===== src/rtl/addsub_seq.sv =====
// addsub_seq: multi-cycle add/subtract unit.
// One CHUNK-bit slice per cycle, LSB first, through a registered carry.
module addsub_seq #(
  parameter int WIDTH = 32,
  parameter int CHUNK = 8
) (
  input  logic             clk,
  input  logic             rst_n,
  input  logic             start,
  input  logic             sub,
  input  logic [WIDTH-1:0] srca,
  input  logic [WIDTH-1:0] srcb,
  output logic             busy,
  output logic             done,
  output logic [WIDTH-1:0] aluout,
  output logic             cout,
  output logic             overflow,
  output logic             zero
);

  localparam int N  = WIDTH / CHUNK;
  localparam int IW = (N > 1) ? $clog2(N) : 1;

  typedef enum logic [1:0] {
    IDLE,
    RUN,
    DONE
  } state_t;

  state_t           state;
  state_t           state_nxt;
  logic [WIDTH-1:0] opa;
  logic [WIDTH-1:0] opb;
  logic [WIDTH-1:0] acc;
  logic [WIDTH-1:0] res;
  logic             carry;
  logic [IW-1:0]    idx;
  logic             last;
  logic             accept;
  logic [CHUNK-1:0] sa;
  logic [CHUNK-1:0] sb;
  logic [CHUNK-1:0] ss;
  logic             sc;
  logic             cmsb;

  assign busy   = (state == RUN);
  assign done   = (state == DONE);
  assign last   = (idx == IW'(N - 1));
  assign accept = start && (state != RUN);

  // slice adder plus merged result and carry into the MSB
  always_comb begin
    sa   = opa[idx*CHUNK +: CHUNK];
    sb   = opb[idx*CHUNK +: CHUNK];
    {sc, ss} = {1'b0, sa} + {1'b0, sb}
             + {{CHUNK{1'b0}}, carry};
    res  = acc;
    res[idx*CHUNK +: CHUNK] = ss;
    cmsb = ss[CHUNK-1] ^ sa[CHUNK-1] ^ sb[CHUNK-1];
  end

  // state register
  always_ff @(posedge clk or negedge rst_n) begin
    if (!rst_n) state <= IDLE;
    else        state <= state_nxt;
  end

  // next-state logic
  always_comb begin
    state_nxt = state;
    unique case (state)
      IDLE: if (start) state_nxt = RUN;
      RUN:  if (last)  state_nxt = DONE;
      DONE: state_nxt = start ? RUN : IDLE;
      default: state_nxt = IDLE;
    endcase
  end

  // operand capture, slice accumulation and result/flag update
  always_ff @(posedge clk or negedge rst_n) begin
    if (!rst_n) begin
      opa      <= '0;
      opb      <= '0;
      acc      <= '0;
      carry    <= 1'b0;
      idx      <= '0;
      aluout   <= '0;
      cout     <= 1'b0;
      overflow <= 1'b0;
      zero     <= 1'b0;
    end else if (accept) begin
      opa   <= srca;
      opb   <= sub ? ~srcb : srcb;
      carry <= sub;
      acc   <= '0;
      idx   <= '0;
    end else if (state == RUN) begin
      acc   <= res;
      carry <= sc;
      idx   <= idx + IW'(1);
      if (last) begin
        aluout   <= res;
        cout     <= sc;
        overflow <= cmsb ^ sc;
        zero     <= (res == '0);
      end
    end
  end

endmodule


===== config.mk =====
export PLATFORM = ihp-sg13g2
export DESIGN_NAME = addsub_seq
export DESIGN_NICKNAME = d
export VERILOG_FILES = /design/src/rtl/addsub_seq.sv
export SDC_FILE = /design/constraint.sdc
export NUM_CORES = 1
export LEC_CHECK = 0
export ABC_AREA = 1
export BUFFER_PORTS_ARGS = -buffer_cell sg13g2_buf_2
export CAP_MARGIN = 25
export CORE_MARGIN = 22
export CORE_UTILIZATION = 45
export CTS_CLUSTER_DIAMETER = 120
export DETAILED_ROUTE_END_ITERATION = 10
export MAX_ROUTING_LAYER = Metal4
export PLACE_DENSITY_LB_ADDON = 0.12
export SYNTH_ARGS = -nofsm -noshare
export SYNTH_HDL_FRONTEND = slang
export SYNTH_SLANG_ARGS = --single-unit

===== constraint.sdc =====
create_clock -name clk -period 4.2 [get_ports clk]
set_clock_uncertainty 0.1 [all_clocks]
set_input_delay 1.26 -clock clk [delete_from_list [all_inputs] [get_ports clk]]
set_output_delay 1.26 -clock clk [all_outputs]
set_load 0.05 [all_outputs]

==> summary.txt, run 1 <==
Timing
  – Max transition margin: 87.8%
  – Max-slew violation count: 0
  – Final worst path period share: between 60% and 70%
  – Post-route worst setup slack: 1490 ps
  – Setup TNS Final: 0 ps
  – Unrepaired setup endpoints after global routing: false
  – Max-fanout violation count: 1
  – Final hold violation count: 0
  – Fmax: about 370 MHz
  – Measured slew at the worst slew-check pin: between 300 and 400 ps
  – Setup violators final: 0
  – Post-layout minimum cycle time: 2710 ps

Logic synthesis
  – Cell count after synthesis: 704
  – Post-Syn Area: around 0.012 mm^2
  – Ys Warns: 1
  – Synth Register Bits: 135
  – Area fraction of the dominant cell type after synthesis: 55.4%
  – Syn nets: 772
  – Sequential-to-total area share from yosys stat: 55.4%
  – Most area-consuming cells after synthesis: dfrbpq_1, nand2_1, o21ai_1
  – Post-synth cell types: 24
  – Avg Inst Size Synth: 16.9 um^2
  – Largest area contributor in the netlist: dfrbpq_1

Die
  – Std cell rows: 42
  – # Taps: 0
  – Initial core utilization: 46.2%
  – Die height: 207 um
  – Io pins: 105
  – Core Footprint: 0.0258 mm^2
  – Die width: 207 um
  – Die Area: 0.0428 mm^2

Placement
  – Pre-CTS WS: 1500 ps
  – Port-buffer cells: 104
  – Placed insts: 842
  – Hpwl dp: just under 20,000 um
  – GPL Wtd Cong: 0.659

Global routing
  – Initial antenna violation count: 0
  – Total Routing Usage GR: 11.1%
  – Vias in the first global route: 5,683
  – Pin count of the biggest net entering global routing: 17
  – First-pass GRT wire length: 38,600 um
  – Total gr overflow: 0

Cells and area
  – Layout Utilization: a little under three fifths
  – Most common cell after layout, fill and taps aside: nand2_1
  – Fin nets: a little under 1,000
  – Area Overhead vs Synth: 22.2%
  – Antenna diodes: 0
  – Final cell count without fillers: 898
  – Commonest non-fill, non-tap cells in the layout: nand2_1, dfrbpq_1, buf_2
  – Share of layout cells above drive strength 1: between 20% and 30%

Worst setup path
  – Worst setup path class: reg2reg
  – CP required: 4350 ps
  – CP endpoint kind: flip-flop
  – Crit path arrival time: 2860 ps
  – Crit-path max FO: 8
  – R2r setup slk: roughly 1500 ps
  – CP Launch Type: flip-flop

Flow run
  – Max cap viols: 0

Clock tree
  – Hold_buf cts: 0
  – Setup repair bufs after CTS: 0
  – TritonCTS buffer count: 49
  – Max clock buf depth: 3
  – Htree depth: 5
  – Worst-path clk slew: 30 ps
  – Post-CTS Resized: 0
  – Worst-Skew Late Latency: 370 ps
  – TritonCTS clock tree: built
  – Clk root buf: buf_8
  – CTS sink cnt: between 100 and 150

Outcome
  – Status: finished with violations
  – Failing checks: max-fanout violations

Detailed routing
  – Drt total wl: 25,200 um
  – ANT nets after route: 0
  – Initial DRC Count: 215
  – Number of detailed-route iterations in the first pass: 4
  – DR WL Metal3: 11,200 um
  – DR vias: 5,331
  – Wire length on Metal2: 13,300 um
  – DRC viols: 0
  – Routed vias/inst: 5.94
  – WL Metal4: about 730 um
  – Drt wl/cell: 28.1 um

Hold path
  – Hold Crit Class: reg2reg
worst max-delay path: stages (launching register included):
cell      delay, ps
dfrbpq_1        200
buf_1           170
nor2_2          200
buf_1           230
nand2_1          90
o21ai_1          70
nor2_2           70
xnor2_1         130
o21ai_1         170
xor2_1          250
nand2_1          80
o21ai_1         100
nor2_1          140
nand3_1         130
nor2_2           80
nor2b_2         110
nand3_1          70
nor2_1           70
nand3_1          90
nand2_1          40
cell usage after synthesis, drive strengths merged:
master and n:
a21oi 42, a221oi 2, a22oi 16, and2 4, buf 38, dfrbpq 135
inv 51, mux2 38, nand2 153, nand2b 6, nand3 30, nand4 1
nor2 65, nor2b 1, o21ai 79, or2 1, xnor2 37, xor2 5
per-stage QoR:
step / hold WS [ps] / area [um^2]
5_1_grt: 200 / 14600
3_5_place_dp: 183 / 13000
2_1_floorplan: 168 / 11900
6_report: 189 / 14600
4_1_cts: 191 / 14600
3_3_place_gp: 177 / 13000
cell type report:
type / count / area (um^2)
clock inverter: 7 / 38.1
clock buffer: 49 / 1500
inverter: 51 / 290
sequential: 135 / 6610
fill: 1409 / 11300
multi-input combinational: 480 / 4660
timing repair buffer: 176 / 1470
flip-flops by register name, summed over array words and instances, names as in the netlist:
register / cells
overflow: 1
cout: 1
opb: 32
carry: 1
aluout: 32
zero: 1
state: 2
idx: 2
opa: 32
acc: 31
layer usage:
layer	up-vias	global-route usage [%]	part of all wire, %
Metal1	2800	-	-
Metal2	2421	20.0	53
Metal3	110	12.7	44
Metal4	0	0.0522	2.9
Metal5	-	-	0
final timing paths:
check                                start          to  depth (start not counted)
min in group asynchronous            rst_n     acc[15]                          1
worst max register to register      idx[0]        zero                         19
worst min register to register  aluout[12]  aluout[12]                          2
max in group asynchronous            rst_n     opa[17]                          4
worst min-delay path            aluout[12]  aluout[12]                          2
worst max-delay path                idx[0]        zero                         19
cell families after synthesis:
family                    synth area share, %
and+or+nand+nor                          17.3
AOI/OAI and AO/OA                        10.9
DFF                                      55.4
buffers and inverters                    5.48
xor gates and xnor gates                 5.11
muxes                                    5.78
Power of run 1 is not shown: default switching activity piles up to over one toggle a cycle in this logic, so the estimate is an artifact.
==> run 2: changes to the inputs <==
==> constraint.sdc (replaced) <==
create_clock -name clk -period 2.3 [get_ports clk]
set_clock_uncertainty 0.1 [all_clocks]
set_input_delay 0.69 -clock clk [delete_from_list [all_inputs] [get_ports clk]]
set_output_delay 0.69 -clock clk [all_outputs]
set_load 0.05 [all_outputs]
==> run 2 against run 1 <==
The flow still finishes with violations (max-fanout violations). Non-clock buffer count increased by 52. Worst hold slack got worse by 4.1 ps. Critical path depth increased by 3. Maximum frequency increased by 25%. Final cell count increased by 5.8%. First-iteration DRC count increased by 1.9%. Setup slack got worse by 1400 ps. Core utilization increased by 2.3 points. Die area unchanged. Final area increased by 4.0%.
==> summary.txt, run 2 (synthesis gave the netlist of run 1 again) <==
Outcome
  – Status: finished with violations
  – Failing checks: max-fanout violations

Detailed routing
  – Drt wl/cell: 26.4 um (-5.9%)
  – Number of detailed-route iterations in the first pass: 5 (+1)
  – DRC viols: 0 (unchanged)
  – Initial DRC Count: 219 (+1.9%)
  – WL Metal4: 521 um (-28%)
  – DR vias: 5,482 (+2.8%)
  – ANT nets after route: 0 (unchanged)
  – Drt total wl: 25,100 um (-0.46%)
  – Top Metal Used: Metal4
  – DR WL Metal3: 11,200 um (+0.66%)
  – Routed vias/inst: 5.77 (-2.8%)
  – Wire length on Metal2: 13,400 um (+0.12%)

Global routing
  – First-pass GRT wire length: 38,800 um (+0.58%)
  – Total Routing Usage GR: 11.1% (-0.019 points)
  – Total gr overflow: 0 (unchanged)
  – Vias in the first global route: 5,807 (+2.2%)
  – Pin count of the biggest net entering global routing: 17 (unchanged)
  – Initial antenna violation count: 0 (unchanged)

Clock tree
  – TritonCTS clock tree: built
  – TritonCTS buffer count: 49 (unchanged)
  – Hold_buf cts: 0 (unchanged)
  – Htree depth: 5 (unchanged)
  – CTS sink cnt: 135 (unchanged)
  – Max clock buf depth: 3 (unchanged)
  – Clk root buf: buf_8
  – Worst-Skew Late Latency: 380 ps (about the same)
  – Worst-path clk slew: 30 ps (about the same)

Die
  – Core Footprint: 0.0258 mm^2 (unchanged)
  – Die height: 207 um (unchanged)
  – Std cell rows: 42 (unchanged)
  – # Taps: 0 (unchanged)
  – Die Area: 0.0428 mm^2 (unchanged)
  – Die width: 207 um (unchanged)
  – Io pins: 105 (unchanged)
  – Initial core utilization: 46.2% (unchanged)

Worst setup path
  – CP endpoint kind: flip-flop
  – Crit-path max FO: 8 (unchanged)
  – Worst-case reg-to-reg path depth: 22 (+3)
  – CP required: 2460 ps (-1890 ps)
  – R2r setup slk: 130 ps (-1370 ps)
  – CP Launch Type: flip-flop
  – Crit path arrival time: 2330 ps (-530 ps)
  – Worst R2R End: zero
  – Critical R2R Launch: idx[0]
  – Worst setup path class: reg2reg

Timing
  – Max-fanout violation count: 1 (unchanged)
  – Post-route worst setup slack: 127 ps (-1370 ps)
  – Final hold violation count: 0 (unchanged)
  – Unrepaired setup endpoints after global routing: true
  – Measured slew at the worst slew-check pin: 385 ps (+79.9 ps)
  – Fmax: 460 MHz (+25%)
  – Setup violators final: 0 (unchanged)
  – Post-layout minimum cycle time: 2170 ps (-533 ps)
  – Max transition margin: 84.7% (-3.2 points)
  – Final worst path period share: 94.5% (+30 points)
  – Max-slew violation count: 0 (unchanged)

Cells and area
  – Most common cell after layout, fill and taps aside: dfrbpq_1
  – Commonest non-fill, non-tap cells in the layout: dfrbpq_1, nand2_1, buf_2
  – Antenna diodes: 0 (unchanged)
  – Multi-input logic area: 0.00474 mm^2 (+1.8%)
  – Area Overhead vs Synth: 27.1%
  – Fillers: 1,384 (-1.8%)
  – Sequential cell area: 0.00662 mm^2 (about the same)
  – Largest registers: aluout x32, opa x32, opb x32
  – Share of layout cells above drive strength 1: 23.4% (+3.3 points)
  – Fin nets: 1,013 (+5.4%)

Flow run
  – Max cap viols: 0 (unchanged)

Placement
  – GPL Wtd Cong: 0.662 (+0.46%)
  – Pre-CTS WS: -43.4 ps (-1540 ps)
  – Hpwl dp: 19,800 um (-0.10%)
  – Port-buffer cells: 104 (unchanged)

Hold path
  – Hold Path Origin: aluout[22]
  – Hold Crit Class: reg2reg
  – WHS Endpoint: aluout[22]
  – WHS Path Cells: 2 (unchanged)
==> run 2: changes by cell type in the layout (fill, tap and decap cells not counted), sizes merged <==
cell  change
buf      +52
==> run 2: critical path: stages, from the launching register on <==
cell and delay [ps]:
dfrbpq_2 230, nor2_2 80, buf_8 90, buf_2 100, a22oi_1 90, nand3_1 140
xor2_1 160, nand2_2 60, nand2_2 50, nand2_1 50, nand2_2 60, nand2_2 40
nand2_2 50, nand2_2 50, buf_1 70, nand3_1 140, nand3_1 100, nand2_2 60
nor2_1 70, nand2_1 70, nor2_2 60, nand3_1 90, nand2_1 40
==> run 2: how the worst max path moves through the flow <==
stage | from | endpoint | cells after the start
2_1_floorplan | idx[1] | zero | 20
3_3_place_gp | idx[0] | zero | 19
3_5_place_dp | idx[0] | zero | 20
4_1_cts | idx[0] | zero | 19
5_1_grt | idx[0] | zero | 19
6_report | idx[0] | zero | 22
==> run 2: metal layers <==
| layer | track usage [%] | vias to the layer above |
|---|---|---|
| Metal5 | - | - |
| Metal4 | 0.146 | 0 |
| Metal3 | 12.9 | 90 |
| Metal2 | 19.7 | 2484 |
| Metal1 | - | 2908 |
==> run 2: layout make-up <==
| type | instances | area share, % |
|---|---|---|
| multi-input cells | 480 | 31.3 |
| clock buffers | 49 | 9.92 |
| inverters | 51 | 1.94 |
| repair buffers | 228 | 12.9 |
| flip-flops and latches | 135 | 43.7 |
| clock inverters | 7 | 0.251 |
==> run 2: repair_timing <==
item                                    in CTS  in global routing
gates resized for setup                      0                 27
endpoints found under the setup margin       1                  9
setup buffers                                3                 10
pin swaps                                    1                 25
==> run 2: per-stage QoR <==
step / setup TNS, ps / hold WS, ps / util (%) / instance area (um^2) / instances
after detailed placement: -43.4 / 181 / 51.9 / 13400 / 882
after CTS: 0 / 189 / 58.0 / 15000 / 941
final: 0 / 185 / 58.7 / 15200 / 950
after global placement: 0 / 179 / 51.9 / 13400 / 882
after global routing: -74.7 / 202 / 58.7 / 15200 / 950
after floorplan: 0 / 168 / - / 11900 / 704
Power of run 2 is left out for the same reason.
==> run 3: changes to the inputs <==
--- a/config.mk
+++ b/config.mk
@@ -14,6 +14,7 @@
 export DETAILED_ROUTE_END_ITERATION = 10
 export MAX_ROUTING_LAYER = Metal4
 export PLACE_DENSITY_LB_ADDON = 0.12
+export RECOVER_POWER = 100
 export SYNTH_ARGS = -nofsm -noshare
 export SYNTH_HDL_FRONTEND = slang
 export SYNTH_SLANG_ARGS = --single-unit
==> run 3 against run 2 <==
Die area unchanged. First-iteration DRC count up 9.6%. Final cell count unchanged. Critical path depth decreased by 3. Worst hold slack about the same. The run still ends with max-fanout violations unresolved.
==> summary.txt, run 3 (synthesis gave the netlist of run 1 again) <==
Die
  – Io pins: 105 (unchanged)
  – Die Area: 0.0428 mm^2 (unchanged)
  – # Taps: 0 (unchanged)
  – Core Footprint: 0.0258 mm^2 (unchanged)
  – Initial core utilization: 46.2% (unchanged)
  – Die height: 207 um (unchanged)
  – Die width: 207 um (unchanged)
  – Std cell rows: 42 (unchanged)

Worst setup path
  – CP most frequent cell: nor2_2
  – Worst R2R End: zero
  – Crit path arrival time: 2350 ps (+20 ps)
  – End of the critical path: zero
  – Crit-path max FO: 8 (unchanged)
  – CP delay by family, top: simple AND/OR/NAND/NOR gates
  – CP max-delay cell: dfrbpq_2
  – R2r setup slk: 110 ps (about the same)
  – CP Launch Type: flip-flop
  – Worst-case reg-to-reg path depth: 19 (-14%)
  – Worst setup path class: reg2reg
  – Crit-path cells: nor2_2 > buf_8 > nand2_2 > o21ai_1 > nor2_2 > xnor2_1 > xnor2_1 > buf_8 > nand2_1 > o21ai_1 > nand4_1 > nor2_2 > nand3_1 > nor2_2 > nor2b_2 > nand3_1 > nor2_2 > nand3_1 > nand2_1
  – WP buf/inv: 2 (-1)
  – CP peak stage delay: 220 ps (about the same)
  – CP startpoint: idx[0]
  – CP endpoint kind: flip-flop
  – CP required: 2460 ps (about the same)
  – Critical R2R Launch: idx[0]
  – WP depth: 19 (-14%)

Global routing
  – First-pass GRT wire length: 38,800 um (unchanged)
  – Total gr overflow: 0 (unchanged)
  – Total Routing Usage GR: 11.1% (unchanged)
  – Pin count of the biggest net entering global routing: 17 (unchanged)
  – Vias in the first global route: 5,807 (unchanged)
  – Initial antenna violation count: 0 (unchanged)

Outcome
  – Status: finished with violations
  – Failing checks: max-fanout violations

Placement
  – Placed insts: 882 (unchanged)
  – Cell Area, Placed: 0.0134 mm^2 (unchanged)
  – Hpwl dp: 19,800 um (unchanged)
  – Port-buffer cells: 104 (unchanged)
  – GPL Wtd Cong: 0.662 (unchanged)

Timing
  – Fmax: 458 MHz (-0.56%)
  – Max-slew violation count: 0 (unchanged)
  – Final hold violation count: 0 (unchanged)
  – Final worst path period share: 95.0% (+0.53 points)
  – Post-layout minimum cycle time: 2190 ps (+12.2 ps)
  – Max-fanout violation count: 1 (unchanged)
  – Max transition margin: 84.7% (about the same)
  – Unrepaired setup endpoints after global routing: true
  – Measured slew at the worst slew-check pin: 384 ps (-0.690 ps)
  – Setup violators final: 0 (unchanged)

Cells and area
  – Fin nets: 1,013 (unchanged)
  – Most common cell after layout, fill and taps aside: dfrbpq_1
  – Multi-input logic area: 0.00474 mm^2 (unchanged)
  – Commonest non-fill, non-tap cells in the layout: dfrbpq_1, nand2_1, buf_2
  – Final cell count without fillers: 950 (unchanged)
  – Post-Layout Inst Area: 0.0151 mm^2 (-0.18%)
  – Area Overhead vs Synth: 26.8%
  – Sequential cell area: 0.00662 mm^2 (unchanged)
  – Largest registers: aluout x32, opa x32, opb x32
  – Antenna diodes: 0 (unchanged)
  – Fillers: 1,387 (+0.22%)
  – Share of layout cells above drive strength 1: 22.9% (-0.42 points)

Detailed routing
  – Number of detailed-route iterations in the first pass: 4 (-1)
  – Drt total wl: 25,100 um (about the same)
  – Initial DRC Count: 240 (+9.6%)
  – ANT nets after route: 0 (unchanged)
  – DR vias: 5,462 (-0.36%)
  – Drt wl/cell: 26.4 um (about the same)
  – Routed vias/inst: 5.75 (-0.36%)
  – DRC viols: 0 (unchanged)

Flow run
  – Max cap viols: 0 (unchanged)

Clock tree
  – TritonCTS clock tree: built
  – CTS sink cnt: 135 (unchanged)
  – Max clock buf depth: 3 (unchanged)
  – Clk root buf: buf_8
  – Worst-Skew Late Latency: 380 ps (about the same)
  – Worst-path clk slew: 30 ps (about the same)
  – TritonCTS buffer count: 49 (unchanged)
  – Htree depth: 5 (unchanged)

Hold path
  – WHS Path Cells: 2 (unchanged)
  – Hold Crit Class: reg2reg
-- run 3: changes by cell type in the layout (fill, tap and decap cells not counted) --
| cell | delta |
|---|---|
| buf_1 | +4 |
| buf_2 | -2 |
| buf_4 | -1 |
| buf_8 | -1 |
-- run 3: final cells by class --
type                            count  area share (%)
Sequential cell                   135            43.7
Inverter                           51            1.94
Multi-Input combinational cell    480            31.3
Clock inverter                      7           0.252
Clock buffer                       49            9.94
Timing Repair Buffer              228            12.8
-- run 3: worst min-delay path by stage --
stage	from	endpoint	slack, ps
6_report	aluout[22]	aluout[22]	180
5_1_grt	acc[25]	acc[25]	200
4_1_cts	opb[26]	opb[26]	190
2_1_floorplan	opb[19]	opb[19]	170
3_5_place_dp	opb[26]	opb[26]	180
3_3_place_gp	aluout[21]	aluout[21]	180
-- run 3: layer usage --
| layer | routed length (um) | track usage [%] | vias to the layer above |
|---|---|---|---|
| Metal3 | 11200 | 12.9 | 97 |
| Metal2 | 13400 | 19.7 | 2456 |
| Metal1 | - | - | 2909 |
| Metal5 | 0 | - | - |
| Metal4 | 552 | 0.146 | 0 |
-- run 3: through the flow --
stage	hold WS (ps)	util [%]	worst slack, ps	setup TNS, ps
detailed placement	181	51.9	-43.4	-43.4
global route	202	58.6	-31.8	-74.7
floorplan	168	-	338	0
finish	185	58.6	115	0
CTS	189	58.0	44.1	0
global placement	179	51.9	41.7	0
-- run 3: timing repair --
action,4_1_cts,5_1_grt
hold buffers,0,0
endpoints found under the hold margin,0,0
setup endpoints to repair,1,9
setup buffers,3,10
pin swaps,1,25
gates resized for setup,0,27
gates cloned,0,0
-- run 3: worst min-delay path: cells and delay by family, from the launching register on --
family | cells | cell delay [ps]
AOI/OAI and AO/OA | 1 | 40
DFF | 1 | 170
and+or+nand+nor | 1 | 40
Power of run 3 is left out for the same reason.
